===== src/rtl/ifmap_bank_scheduler.sv =====
// Ifmap bank scheduler: DMA load requests, in-order hand-off of full banks to the PEs, and bank recycling on NOC frees.
// Optional IFMAP_SCHED_PERF_EN adds the stall_cycles counter port.

module ifmap_bank_slot (
  input  logic       clk,
  input  logic       rst_n,
  input  logic       set_loading,
  input  logic       set_full,
  input  logic       set_in_use,
  input  logic       set_free,
  output logic [1:0] st
);
  localparam logic [1:0] B_FREE = 2'd0, B_LOADING = 2'd1, B_FULL = 2'd2, B_IN_USE = 2'd3;

  // Each set is qualified by a distinct current state, so at most one fires per cycle.
  always_ff @(posedge clk or negedge rst_n) begin
    if (!rst_n)           st <= B_FREE;
    else if (set_loading) st <= B_LOADING;
    else if (set_full)    st <= B_FULL;
    else if (set_in_use)  st <= B_IN_USE;
    else if (set_free)    st <= B_FREE;
  end
endmodule

module ifmap_bank_scheduler #(
  parameter int NUM_BANKS = 2,
  parameter int BATCH_L1  = 8,
  parameter int BATCH_L2  = 1,
  parameter int BATCH_L3  = 16,
  localparam int BANK_W   = $clog2(NUM_BANKS)
) (
  input  logic              clk,
  input  logic              rst_n,
  input  logic              start,
  input  logic [1:0]        layer_type_in,
  output logic              load_req_valid,
  input  logic              load_req_ready,
  output logic [BANK_W-1:0] load_req_bank,
  output logic [4:0]        load_req_batch,
  input  logic              load_done,
  input  logic [BANK_W-1:0] load_done_bank,
  output logic              pe_bank_valid,
  output logic [BANK_W-1:0] pe_bank_id,
  input  logic              pe_bank_take,
  input  logic              free_ifmap_buffer,
  output logic              busy,
  output logic              layer_done,
  output logic              err
`ifdef IFMAP_SCHED_PERF_EN
  ,output logic [15:0]      stall_cycles
`endif
);
  localparam logic [1:0] B_FREE = 2'd0, B_LOADING = 2'd1, B_FULL = 2'd2, B_IN_USE = 2'd3;

  typedef enum logic {S_IDLE, S_RUN} state_t;
  state_t state, state_nxt;

  logic [BANK_W-1:0] load_ptr, read_ptr, free_ptr, load_ptr_n;
  logic [4:0] issued, freed, total, issued_n, freed_n, total_sel;
  logic req_vld, req_nxt;
  logic layer_fin, err_nxt;
  logic [NUM_BANKS-1:0][1:0] bank_st;
  logic [NUM_BANKS-1:0] set_loading, set_full, set_in_use, set_free;

  logic accept, done_ok, pe_vld, take_ok, free_ok, start_ok;

  assign accept   = req_vld & load_req_ready;
  assign done_ok  = load_done & (bank_st[load_done_bank] == B_LOADING);
  assign pe_vld   = (bank_st[read_ptr] == B_FULL);
  assign take_ok  = pe_bank_take & pe_vld;
  assign free_ok  = free_ifmap_buffer & (bank_st[free_ptr] == B_IN_USE);
  assign start_ok = start & (state == S_IDLE) & (layer_type_in != 2'd3);

  assign issued_n   = issued + 5'(accept);
  assign load_ptr_n = load_ptr + BANK_W'(accept);
  assign freed_n    = freed + 5'(free_ok);

  always_comb begin
    total_sel = 5'(BATCH_L1);
    case (layer_type_in)
      2'd1:    total_sel = 5'(BATCH_L2);
      2'd2:    total_sel = 5'(BATCH_L3);
      default: total_sel = 5'(BATCH_L1);
    endcase
  end

  genvar b;
  generate
    for (b = 0; b < NUM_BANKS; b++) begin : g_bank
      assign set_loading[b] = accept  & (load_ptr       == BANK_W'(b));
      assign set_full[b]    = done_ok & (load_done_bank == BANK_W'(b));
      assign set_in_use[b]  = take_ok & (read_ptr       == BANK_W'(b));
      assign set_free[b]    = free_ok & (free_ptr       == BANK_W'(b));
      ifmap_bank_slot u_slot (
        .clk         (clk),
        .rst_n       (rst_n),
        .set_loading (set_loading[b]),
        .set_full    (set_full[b]),
        .set_in_use  (set_in_use[b]),
        .set_free    (set_free[b]),
        .st          (bank_st[b])
      );
    end
  endgenerate

  always_comb begin
    state_nxt = state;
    layer_fin = 1'b0;
    case (state)
      S_IDLE: if (start_ok) state_nxt = S_RUN;
      S_RUN: begin
        if (free_ok && (freed_n == total)) begin
          state_nxt = S_IDLE;
          layer_fin = 1'b1;
        end
      end
      default: state_nxt = S_IDLE;
    endcase
  end

  // Bank states are pre-update, so a bank freed this cycle is only requestable a cycle later.
  always_comb begin
    if (req_vld && !load_req_ready) req_nxt = 1'b1;
    else req_nxt = (state == S_RUN) && (issued_n < total) && (bank_st[load_ptr_n] == B_FREE);
  end

  always_comb begin
    err_nxt = (start & ((state == S_RUN) | (layer_type_in == 2'd3)))
            | (load_done & ~done_ok)
            | (pe_bank_take & ~pe_vld)
            | (free_ifmap_buffer & ~free_ok);
  end

  always_ff @(posedge clk or negedge rst_n) begin
    if (!rst_n) begin
      state      <= S_IDLE;
      load_ptr   <= '0;
      read_ptr   <= '0;
      free_ptr   <= '0;
      issued     <= '0;
      freed      <= '0;
      total      <= '0;
      req_vld    <= 1'b0;
      layer_done <= 1'b0;
      err        <= 1'b0;
    end else begin
      state      <= state_nxt;
      req_vld    <= req_nxt;
      layer_done <= layer_fin;
      err        <= err_nxt;
      if (start_ok) begin
        total    <= total_sel;
        load_ptr <= '0;
        read_ptr <= '0;
        free_ptr <= '0;
        issued   <= '0;
        freed    <= '0;
      end else begin
        load_ptr <= load_ptr_n;
        issued   <= issued_n;
        freed    <= freed_n;
        if (take_ok) read_ptr <= read_ptr + 1'b1;
        if (free_ok) free_ptr <= free_ptr + 1'b1;
      end
    end
  end

`ifdef IFMAP_SCHED_PERF_EN
  always_ff @(posedge clk or negedge rst_n) begin
    if (!rst_n) stall_cycles <= '0;
    else if (start_ok) stall_cycles <= '0;
    else if ((state == S_RUN) && !pe_vld && (issued != 5'd0) && (stall_cycles != 16'hFFFF))
      stall_cycles <= stall_cycles + 16'd1;
  end
`endif

  assign load_req_valid = req_vld;
  assign load_req_bank  = req_vld ? load_ptr : '0;
  assign load_req_batch = req_vld ? issued : '0;
  assign pe_bank_valid  = pe_vld;
  assign pe_bank_id     = pe_vld ? read_ptr : '0;
  assign busy           = (state == S_RUN);
endmodule


===== config.mk =====
export PLATFORM = ihp-sg13g2
export DESIGN_NAME = ifmap_bank_scheduler
export DESIGN_NICKNAME = d
export VERILOG_FILES = /design/src/rtl/ifmap_bank_scheduler.sv
export SDC_FILE = /design/constraint.sdc
export NUM_CORES = 1
export LEC_CHECK = 0
export BUFFER_PORTS_ARGS = -buffer_cell sg13g2_buf_4
export CAP_MARGIN = 40
export CORE_MARGIN = 30
export CORE_UTILIZATION = 55
export CTS_CLUSTER_SIZE = 7
export DETAILED_ROUTE_END_ITERATION = 10
export PLACE_DENSITY = 0.82
export RECOVER_POWER = 100
export SYNTH_ARGS = -nofsm -noshare
export SYNTH_HDL_FRONTEND = slang
export SYNTH_SLANG_ARGS = --single-unit

===== constraint.sdc =====
create_clock -name clk -period 2.39 [get_ports clk]
set_input_delay 0.478 -clock clk [delete_from_list [all_inputs] [get_ports clk]]
set_output_delay 0.478 -clock clk [all_outputs]
set_load 0.1 [all_outputs]

==> results of run 1 <==
-- path summary, 6_finish.rpt --
check / from / endpoint / slack, ns / cells after the start
worst min-delay path: busy / layer_done / 0.31 / 1
worst max-delay path: g_bank[0].u_slot.st[1] / pe_bank_valid / 0.74 / 5
min in group asynchronous: rst_n / freed[4] / 0.57 / 1
worst max register to register: load_req_valid / load_req_valid / 1.10 / 6
max in group asynchronous: rst_n / issued[0] / 1.55 / 2
worst min register to register: busy / layer_done / 0.31 / 1
-- kinds of logic (layout without fill, tap and decap cells) --
kind of cell	Yosys count	in the layout	share of synthesized area (%)
xor+xnor	13	13	7.95
buf+inv	11	41	2.75
flops	24	24	49.5
compound gates	22	22	9.78
simple gates	81	81	30.0
-- flip-flops by register name, indices dropped and copies added (netlist names) --
| signal | flops |
|---|---|
| busy | 1 |
| issued | 5 |
| read_ptr | 1 |
| total | 3 |
| freed | 5 |
| g_bank.u_slot.st | 4 |
| free_ptr | 1 |
| load_ptr | 1 |
| load_req_valid | 1 |
| layer_done | 1 |
| err | 1 |
-- layer usage --
metal   wire length (µm)  part of all wire, %
Metal2              2420                   55
Metal3              1890                   43
Metal4                86                  2.0
Metal5                 0                    0
-- final cells by class --
class / count / area, µm² / area share, %
repair buffers: 27 / 254 / 9.58
inverters: 9 / 49.0 / 1.85
multi-input cells: 116 / 1130 / 42.5
clock buffers: 5 / 45.4 / 1.71
flip-flops and latches: 24 / 1180 / 44.3
-- worst max-delay path: cells and delay by family (launching register included) --
family | cells | cell delay (ns)
buf+inv | 3 | 0.47
simple gates | 2 | 0.28
flops | 1 | 0.22
-- cell usage after synthesis, types with 4 or more instances --
cell type  number
xnor2_1         4
nor2b_1         5
inv_1           9
o21ai_1         6
xor2_1          9
nor3_1          6
dfrbpq_1       24
nand2_1         7
nand3_1        13
nand2b_1        4
and2_1          8
a21oi_1         8
nor2_1         25
-- power groups by stage --
| stage | sequential (mW) | combinational (mW) | clock, mW |
|---|---|---|---|
| 4_1_cts | 0.535 | 0.0244 | 0.124 |
| 3_3_place_gp | 0.545 | 0.0234 | 0 |
| 2_1_floorplan | 0.547 | 0.00364 | 0 |
| 5_1_grt | 0.534 | 0.0250 | 0.134 |
| 6_report | 0.535 | 0.0233 | 0.120 |
| 3_5_place_dp | 0.545 | 0.0243 | 0 |
==> metrics.txt, run 1 <==
drt wl/cell 24.3 µm; VDD IR max 1.57 mV; fmax 605 MHz; Inst Count DP 176; Pwr Total 0.678 mW; Metal2 Use GR 9.91%; RD Place Congestion 0.535; Req. time, crit path 1.91 ns; DRT iter0 DRCs 76; Rel. slew slack 82.8%; Hold Vio Cnt, Final 0; worst-path cell chain inv_1 -> nor3_1 -> nor2_1 -> inv_1 -> buf_1; Detailed Place HPWL 3560 µm; cell mode on critical path inv_1; pin count of the biggest net entering global routing 9; vias 1131; WL final 4400 µm; Clock Sinks 24; clk slew on worst S/H paths 0.07 ns; hold_ws 0.309 ns; Post-CTS Setup Inserts 0; share of total power in sequential cells 78.9%; max-slew violation count 0; FF+latch count, synth 24; final period utilization 69.2%; Clock Path Buffers 2; Crit Path Max Fanout 4; share of post-route cells with drive strength above 1 7.73%; clk_skew 0.00291 ns; number of global-route vias before repair 1099; global-route wire length before repair 6840 µm; critical path's slowest cell buf_1; LEAKAGE 107 nW; Hold Path Class flip-flop to flip-flop; total die area 15800 µm²; Worst Path Arrival 1.18 ns; crit end category output port; worst skew pair latency 0.20 ns; initial antenna violation count 0; clock share of power 17.7%; commonest non-fill, non-tap cell in the layout nor2_1; Mapped Nets 161; 1st-pass router iterations 4; startpoint types flip-flop; Finished Cell Area 2650 µm²; Metal3 Usage GRT 5.79%; Rows 17; top-area cell type share of the netlist area 49.5%; Final ANT Viol Nets 0; Tightest Pin Transition 0.430 ns; final setup fails 0; leading area contributor after synthesis dfrbpq_1; post-synthesis average cell area 15.7 µm²; Synth area leaders dfrbpq_1 50%, nor2_1 7.6%, xor2_1 5.5%; Internal 0.586 mW; fin util 63.2%; DRC Markers 0; diode count 0; Initial Utilization 56.6%; yosys warns 1; Final nets 193; cts repair resizes 0; Switching Share 13.6%; WS Path Type flip-flop to output port; PD cells 256 nW/µm²; total negative slack 0 ns; RSZ-0062 raised after global routing no; Syn-to-layout area delta 11.7%; Post-DP Area 2710 µm²; GRT Util Overall 3.81%; P_sw 0.0922 mW; final worst slack 0.737 ns; vias per std cell 6.25; Die Ht 126 µm; die width 126 µm; CP max stage delay 0.35 ns; number of fill cells in the layout 220; post-synthesis sequential area ratio 49.5%; CORE AREA 4190 µm²; Yosys cell types 25; gr ovfl total 0; Num CTS Buffers 5; non-filler cells, final 181; GR peak layer Metal2; Well Taps 0; commonest cells after routing, fill and taps aside 25 x nor2_1, 24 x dfrbpq_1, 19 x buf_1; Synth Flop Type dfrbpq_1; CTS tree built; max-fanout violation count 0; H-tree Lvls 2; cts hold-fix bufs 0; synthesized cell area 2380 µm²; root buffer cell buf_2; status complete, no violations; Max Cap Viol 0; DP Worst Slack 0.986 ns; Syn Inst Count 151; Metal4 Track Usage GR 0.0293%; IO Port Bufs 21; post-route minimum period 1.65 ns; I/O pins 22; Combinational Power Share 3.4%
Note: power is estimated with default switching activity, not from simulation.
==> inputs of run 2 (changes only) <==
--- a/config.mk
+++ b/config.mk
@@ -5,13 +5,14 @@
 export SDC_FILE = /design/constraint.sdc
 export NUM_CORES = 1
 export LEC_CHECK = 0
+export ABC_AREA = 1
 export BUFFER_PORTS_ARGS = -buffer_cell sg13g2_buf_4
 export CAP_MARGIN = 40
 export CORE_MARGIN = 30
-export CORE_UTILIZATION = 55
+export CORE_UTILIZATION = 51
 export CTS_CLUSTER_SIZE = 7
 export DETAILED_ROUTE_END_ITERATION = 10
-export PLACE_DENSITY = 0.82
+export PLACE_DENSITY = 0.8
 export RECOVER_POWER = 100
 export SYNTH_ARGS = -nofsm -noshare
 export SYNTH_HDL_FRONTEND = slang
==> constraint.sdc (replaced) <==
create_clock -name clk -period 1.3 [get_ports clk]
set_input_delay 0.26 -clock clk [delete_from_list [all_inputs] [get_ports clk]]
set_output_delay 0.26 -clock clk [all_outputs]
set_load 0.1 [all_outputs]
==> run 2 against run 1 <==
Register-to-register slack worse by 1.1 ns; total power grew to 4.4 times the previous value; synthesized cell count is 12% higher; hold slack worse by 0.095 ns; synthesized area is 1.3% higher; clock power is 110% higher; via count is 8.8% higher; largest cell class unchanged; final cell count is 20% higher; cell area is 12% higher; non-clock buffer count is 15 higher; worst setup slack worse by 0.71 ns.
==> metrics.txt, run 2 <==
Synth area leaders dfrbpq_1 49%, nand2_1 8.4%, nor2_1 6.3%; GRT Util Overall 3.92%; count leader, synth nand2_1; vias 1231; number of fill cells in the layout 247; diode count 0; critical path's slowest cell dfrbpq_2; 1st-pass router iterations 4; leading area contributor after synthesis dfrbpq_1; I/O pins 22; Worst Path Arrival 1.36 ns; number of global-route vias before repair 1109; PD cells 1010 nW/µm²; Synth Flop Type dfrbpq_1; Post-DP Area 2800 µm²; final setup fails 0; clk slew on worst S/H paths 0.06 ns; Hold Path Class input port to flip-flop; Req. time, crit path 1.39 ns; yosys warns 1; cell mode on critical path nand2_2; Mapped Nets 179; Rel. slew slack 83.2%; Rows 18; CTS tree built; crit end category flip-flop; Tightest Pin Transition 0.422 ns; Finished Cell Area 2960 µm²; commonest cells after routing, fill and taps aside 25 x buf_1, 24 x inv_1, 22 x nand2_1; Hold Vio Cnt, Final 0; share of post-route cells with drive strength above 1 25.8%; final period utilization 97.9%; DRT iter0 DRCs 45; startpoint types flip-flop; Max Cap Viol 0; fmax 786 MHz; Initial Utilization 51.9%; worst skew pair latency 0.22 ns; post-synthesis average cell area 14.2 µm²; WS Path Type flip-flop to flip-flop; synthesized cell area 2410 µm²; max-fanout violation count 0; Clock Path Buffers 2; worst-path cell chain nand2_2 -> nand2_2 -> nand2_2 -> a21oi_2 -> nand2_2 -> nor2b_2 -> nand3_1 -> nand2_2 -> nand3_1 -> nand2_2 -> nand2_2 -> nor2_1; pin count of the biggest net entering global routing 9; commonest non-fill, non-tap cell in the layout buf_1; Clock Sinks 24; vias per std cell 5.67; Num CTS Buffers 5; Hold Crit Depth 2; die width 129 µm; Detailed Place HPWL 3720 µm; Syn Inst Count 169; Yosys cell types 24; Well Taps 0; status complete, no violations; Syn-to-layout area delta 23.2%; WL final 4710 µm; Top Registers freed: 5 flops, issued: 5 flops, g_bank.u_slot.st: 4 flops; synth cell count leaders 28 x nand2_1, 27 x inv_1, 24 x dfrbpq_1, 21 x nor2_1, 11 x nand3_1; LEAKAGE 121 nW; max-slew violation count 0; root buffer cell buf_2; initial antenna violation count 0; FF+latch count, synth 24; CP max stage delay 0.21 ns; Die Ht 129 µm; fin util 63.9%; VDD IR max 11.1 mV; DRC Markers 0; H-tree Lvls 2; Crit Path Max Fanout 3; Final ANT Viol Nets 0; gr ovfl total 0; global-route wire length before repair 6940 µm; Final nets 227; top-area cell type share of the netlist area 48.9%; post-route minimum period 1.27 ns; drt wl/cell 21.7 µm; total die area 16600 µm²; CORE AREA 4640 µm²; hold_ws 0.214 ns; reg2reg path depth 12; RD Place Congestion 0.477; post-synthesis sequential area ratio 48.9%; clk_skew 0.0124 ns; IO Port Bufs 21
## run 2: timing repair
action	in CTS	in global routing
setup buffers	0	13
hold buffers	0	0
gates resized for setup	0	9
endpoints found under the setup margin	0	3
## run 2: cells by family (layout without fill, tap and decap cells)
| kind of cell | after synthesis | in the layout | synth area share [%] |
|---|---|---|---|
| compound gates | 19 | 19 | 8.14 |
| xor+xnor | 8 | 8 | 4.83 |
| buf+inv | 29 | 77 | 6.86 |
| flops | 24 | 24 | 48.9 |
| simple gates | 89 | 89 | 31.3 |
## run 2: worst max-delay path, delay by kind of cell, from the launching register on
family | cells | cell delay (ns)
AOI/OAI and AO/OA | 1 | 0.09
and+or+nand+nor | 11 | 0.83
DFF | 1 | 0.21
## run 2: final timing paths
kind,startpoint,endpoint,slack (ns)
worst max-delay path,g_bank[0].u_slot.st[0],layer_done,0.03
worst min-delay path,load_req_ready,load_req_valid,0.21
worst max register to register,g_bank[0].u_slot.st[0],layer_done,0.03
worst min register to register,g_bank[0].u_slot.st[0],g_bank[0].u_slot.st[0],0.32
max in group asynchronous,rst_n,load_req_valid,0.65
min in group asynchronous,rst_n,g_bank[1].u_slot.st[0],0.36
## run 2: layer usage
metal	share of wire [%]	global-route usage [%]	wire length, µm	vias up
Metal4	6.1	0	285	0
Metal2	58	11.4	2720	528
Metal3	36	5.08	1700	51
Metal5	0	0	0	-
Metal1	-	-	-	652
## run 2: cell type report
class	instances	area [µm²]	area share, %
flip-flops and latches	24	1190	40.0
clock buffers	7	59.9	2.02
repair buffers	42	443	14.9
multi-input cells	116	1100	37.1
inverters	28	174	5.88
## run 2: where the power goes
part           switching (mW)  total [mW]  internal, mW
sequential              0.155        1.54          1.39
clock                   0.159       0.253        0.0942
combinational           0.764        1.21         0.443
## run 2: per-stage QoR
stage          cells  power (mW)  TNS [ns]  worst slack [ns]
3_5_place_dp     197        2.69         0            0.0287
5_1_grt          217        3.15    -0.136           -0.0476
2_1_floorplan    169        2.38    -0.508            -0.290
3_3_place_gp     197        2.65         0            0.0983
4_1_cts          204        2.93         0           0.00659
6_report         217        3.00         0            0.0273
==> inputs of run 3 (changes only) <==
--- a/config.mk
+++ b/config.mk
@@ -13,7 +13,7 @@
 export CTS_CLUSTER_SIZE = 7
 export DETAILED_ROUTE_END_ITERATION = 10
 export PLACE_DENSITY = 0.8
-export RECOVER_POWER = 100
 export SYNTH_ARGS = -nofsm -noshare
 export SYNTH_HDL_FRONTEND = slang
+export SYNTH_HIERARCHICAL = 1
 export SYNTH_SLANG_ARGS = --single-unit
==> run 3 against run 2 <==
Global-route usage up 0.32 points; synthesized cell count up 5.3%; critical endpoint is now busy; final cell count up 2.8%; first-iteration DRC count up 93%; cell area up 2.0%; via count up 0.81%; critical path type unchanged; clock skew up 0.0013 ns; die area up 1.4%.
==> metrics.txt, run 3 <==
status complete, no violations; FF+latch count, synth 24; total negative slack 0 ns; CP max stage delay 0.21 ns; Final nets 232; Syn Inst Count 178; non-filler cells, final 223; R2R setup slack 0.04 ns; number of global-route vias before repair 1263; post-synthesis average cell area 13.9 µm²; commonest cells after routing, fill and taps aside 30 x inv_1, 23 x nand2_1, 21 x buf_4; VDD IR max 8.42 mV; wire length on Metal4 135 µm; H-tree Lvls 2; 1st-pass router iterations 4; Syn-to-layout area delta 22.4%; Final ANT Viol Nets 0; PD cells 1040 nW/µm²; Rows 18; max-slew violation count 0; Clock Path Buffers 2; clock share of power 8.3%; LEAKAGE 123 nW; vias 1241; Num CTS Buffers 5; largest family of logic cells by synthesized area simple AND/OR/NAND/NOR gates; Mapped Nets 188; cell mode on critical path nand2_2; Yosys cell types 23; Top Registers freed: 5 flops, issued: 5 flops, g_bank.u_slot/st: 4 flops; Well Taps 0; final period utilization 96.8%; Hold Crit Depth 3; worst-path cell chain nand2_2 -> nand2_2 -> nand2_2 -> a21oi_2 -> nand2_2 -> nor2b_2 -> nand3_1 -> buf_1 -> nand2_2 -> nand2_1 -> nor2b_2 -> nand2_2 -> nand2_2 -> nand2_2; initial antenna violation count 0; RD Place Congestion 0.500; root buffer cell buf_2; I/O pins 22; post-route minimum period 1.26 ns; crit end category flip-flop; die width 130 µm; drt wl/cell 22.2 µm; simple-gate share of the synthesized area 32.3%; DP Worst Slack 0.00628 ns; synth cell count leaders 31 x inv_1, 31 x nand2_1, 24 x dfrbpq_1, 22 x nor2_1, 11 x nand3_1; synthesized cell area 2470 µm²; Die Ht 130 µm; Inst Count DP 208; xor/xnor share of the synthesized area 5.29%; commonest non-fill, non-tap cell in the layout inv_1; WL final 4940 µm; Clock Sinks 24; Hold Path Class input port to flip-flop; IO Port Bufs 21; Combinational Power Share 42.3%; fmax 795 MHz; Crit Path Max Fanout 3; max-fanout violation count 0; DRT iter0 DRCs 87; cts hold-fix bufs 0; critical path's slowest cell dfrbpq_2; global-route wire length before repair 7690 µm; Tightest Pin Transition 0.219 ns; Initial Utilization 52.5%; DRC Markers 0; post-synthesis compound-gate area fraction 7.42%; Rel. slew slack 91.3%; final worst slack 0.0421 ns; reg2reg path depth 14; Hold Vio Cnt, Final 0; hold path endpoint total[4]; share of total power in sequential cells 49.4%; top-area cell type share of the netlist area 47.6%; wl on Metal2 3040 µm; gr ovfl total 0; FF-to-FF End busy; pin count of the biggest net entering global routing 9; Worst Path Arrival 1.35 ns; CTS tree built; Req. time, crit path 1.39 ns; Pwr Total 3.16 mW; min-delay src layer_type_in[1]; Detailed Place HPWL 4060 µm; Internal 1.98 mW; Crit. Startpoint g_bank[0].u_slot/st[0]; Synth Flop Type dfrbpq_1; vias per std cell 5.57; clk_skew 0.0137 ns; yosys warns 5; clk slew on worst S/H paths 0.07 ns; diode count 0; Switching Share 37.4%; leading area contributor after synthesis dfrbpq_1; share of post-route cells with drive strength above 1 28.3%; post-synthesis sequential area ratio 47.6%; reg2reg start g_bank[0].u_slot/st[0]; WS Path Type flip-flop to flip-flop; worst skew pair latency 0.21 ns; mux cell area share after synthesis 0%; Synth area leaders dfrbpq_1 48%, nand2_1 9.1%, inv_1 6.8%; P_sw 1.18 mW; Max Cap Viol 0; GRT Util Overall 4.24%; startpoint types flip-flop; CORE AREA 4700 µm²; final setup fails 0; total die area 16800 µm²; Detail Route Metal3 WL 1770 µm
## run 3: cell count changes after synthesis, moves of 2 or more
cell	before	now
nor2_2	0	5
o21ai_1	9	4
inv_1	27	31
a21oi_1	5	8
nand2_1	28	31
a22oi_1	1	3
nand4_1	2	4
## run 3: area by class of cell
type,count,area [µm²]
inverter,32,185
clock buffer,8,67.1
multi-input combinational,121,1150
sequential,24,1190
timing repair buffer,38,430
fill,246,1680
## run 3: metal layers
| layer | up-vias | global-route usage [%] | share of wire (%) |
|---|---|---|---|
| Metal1 | 665 | - | - |
| Metal2 | 552 | 12.3 | 61 |
| Metal3 | 24 | 5.48 | 36 |
| Metal4 | 0 | 0 | 2.7 |
| Metal5 | - | 0 | 0 |
## run 3: repair_timing
action,CTS,global route
setup endpoints to repair,0,3
setup buffers,0,7
hold endpoints to repair,0,0
resized for setup,0,16
## run 3: how the worst max path moves through the flow
stage | to | slack, ns | depth (start not counted)
after floorplan | load_req_valid | -0.09 | 11
after CTS | layer_done | 0.03 | 12
after detailed placement | layer_done | 0.006 | 12
final | busy | 0.04 | 14
after global placement | layer_done | 0.09 | 12
after global routing | busy | -0.01 | 14
## run 3: cells by family after synthesis
logic type,count (synthesis)
simple gates,94
buf+inv,33
flops,24
compound gates,18
xor+xnor,9
## run 3: critical path, delay by kind of cell (launching register included)
| kind | cells | cell delay (ns) |
|---|---|---|
| AO/OA/AOI/OAI | 1 | 0.08 |
| buffers and inverters | 1 | 0.11 |
| flip-flops | 1 | 0.21 |
| AND/OR/NAND/NOR | 12 | 0.76 |
## run 3: power by group through the flow
stage	logic, mW	clock network [mW]	registers [mW]
after detailed placement	1.28	0	1.56
after CTS	1.29	0.268	1.54
after global routing	1.46	0.291	1.58
after global placement	1.24	0	1.55
after floorplan	0.821	0	1.65
final	1.34	0.264	1.56
## run 3: stage by stage
step / hold WS (ns) / util, % / area [µm²]
2_1_floorplan: 0.264 / - / 2480
3_3_place_gp: 0.280 / 60.7 / 2860
3_5_place_dp: 0.281 / 60.7 / 2860
4_1_cts: 0.234 / 62.2 / 2920
5_1_grt: 0.216 / 64.3 / 3020
6_report: 0.242 / 64.3 / 3020
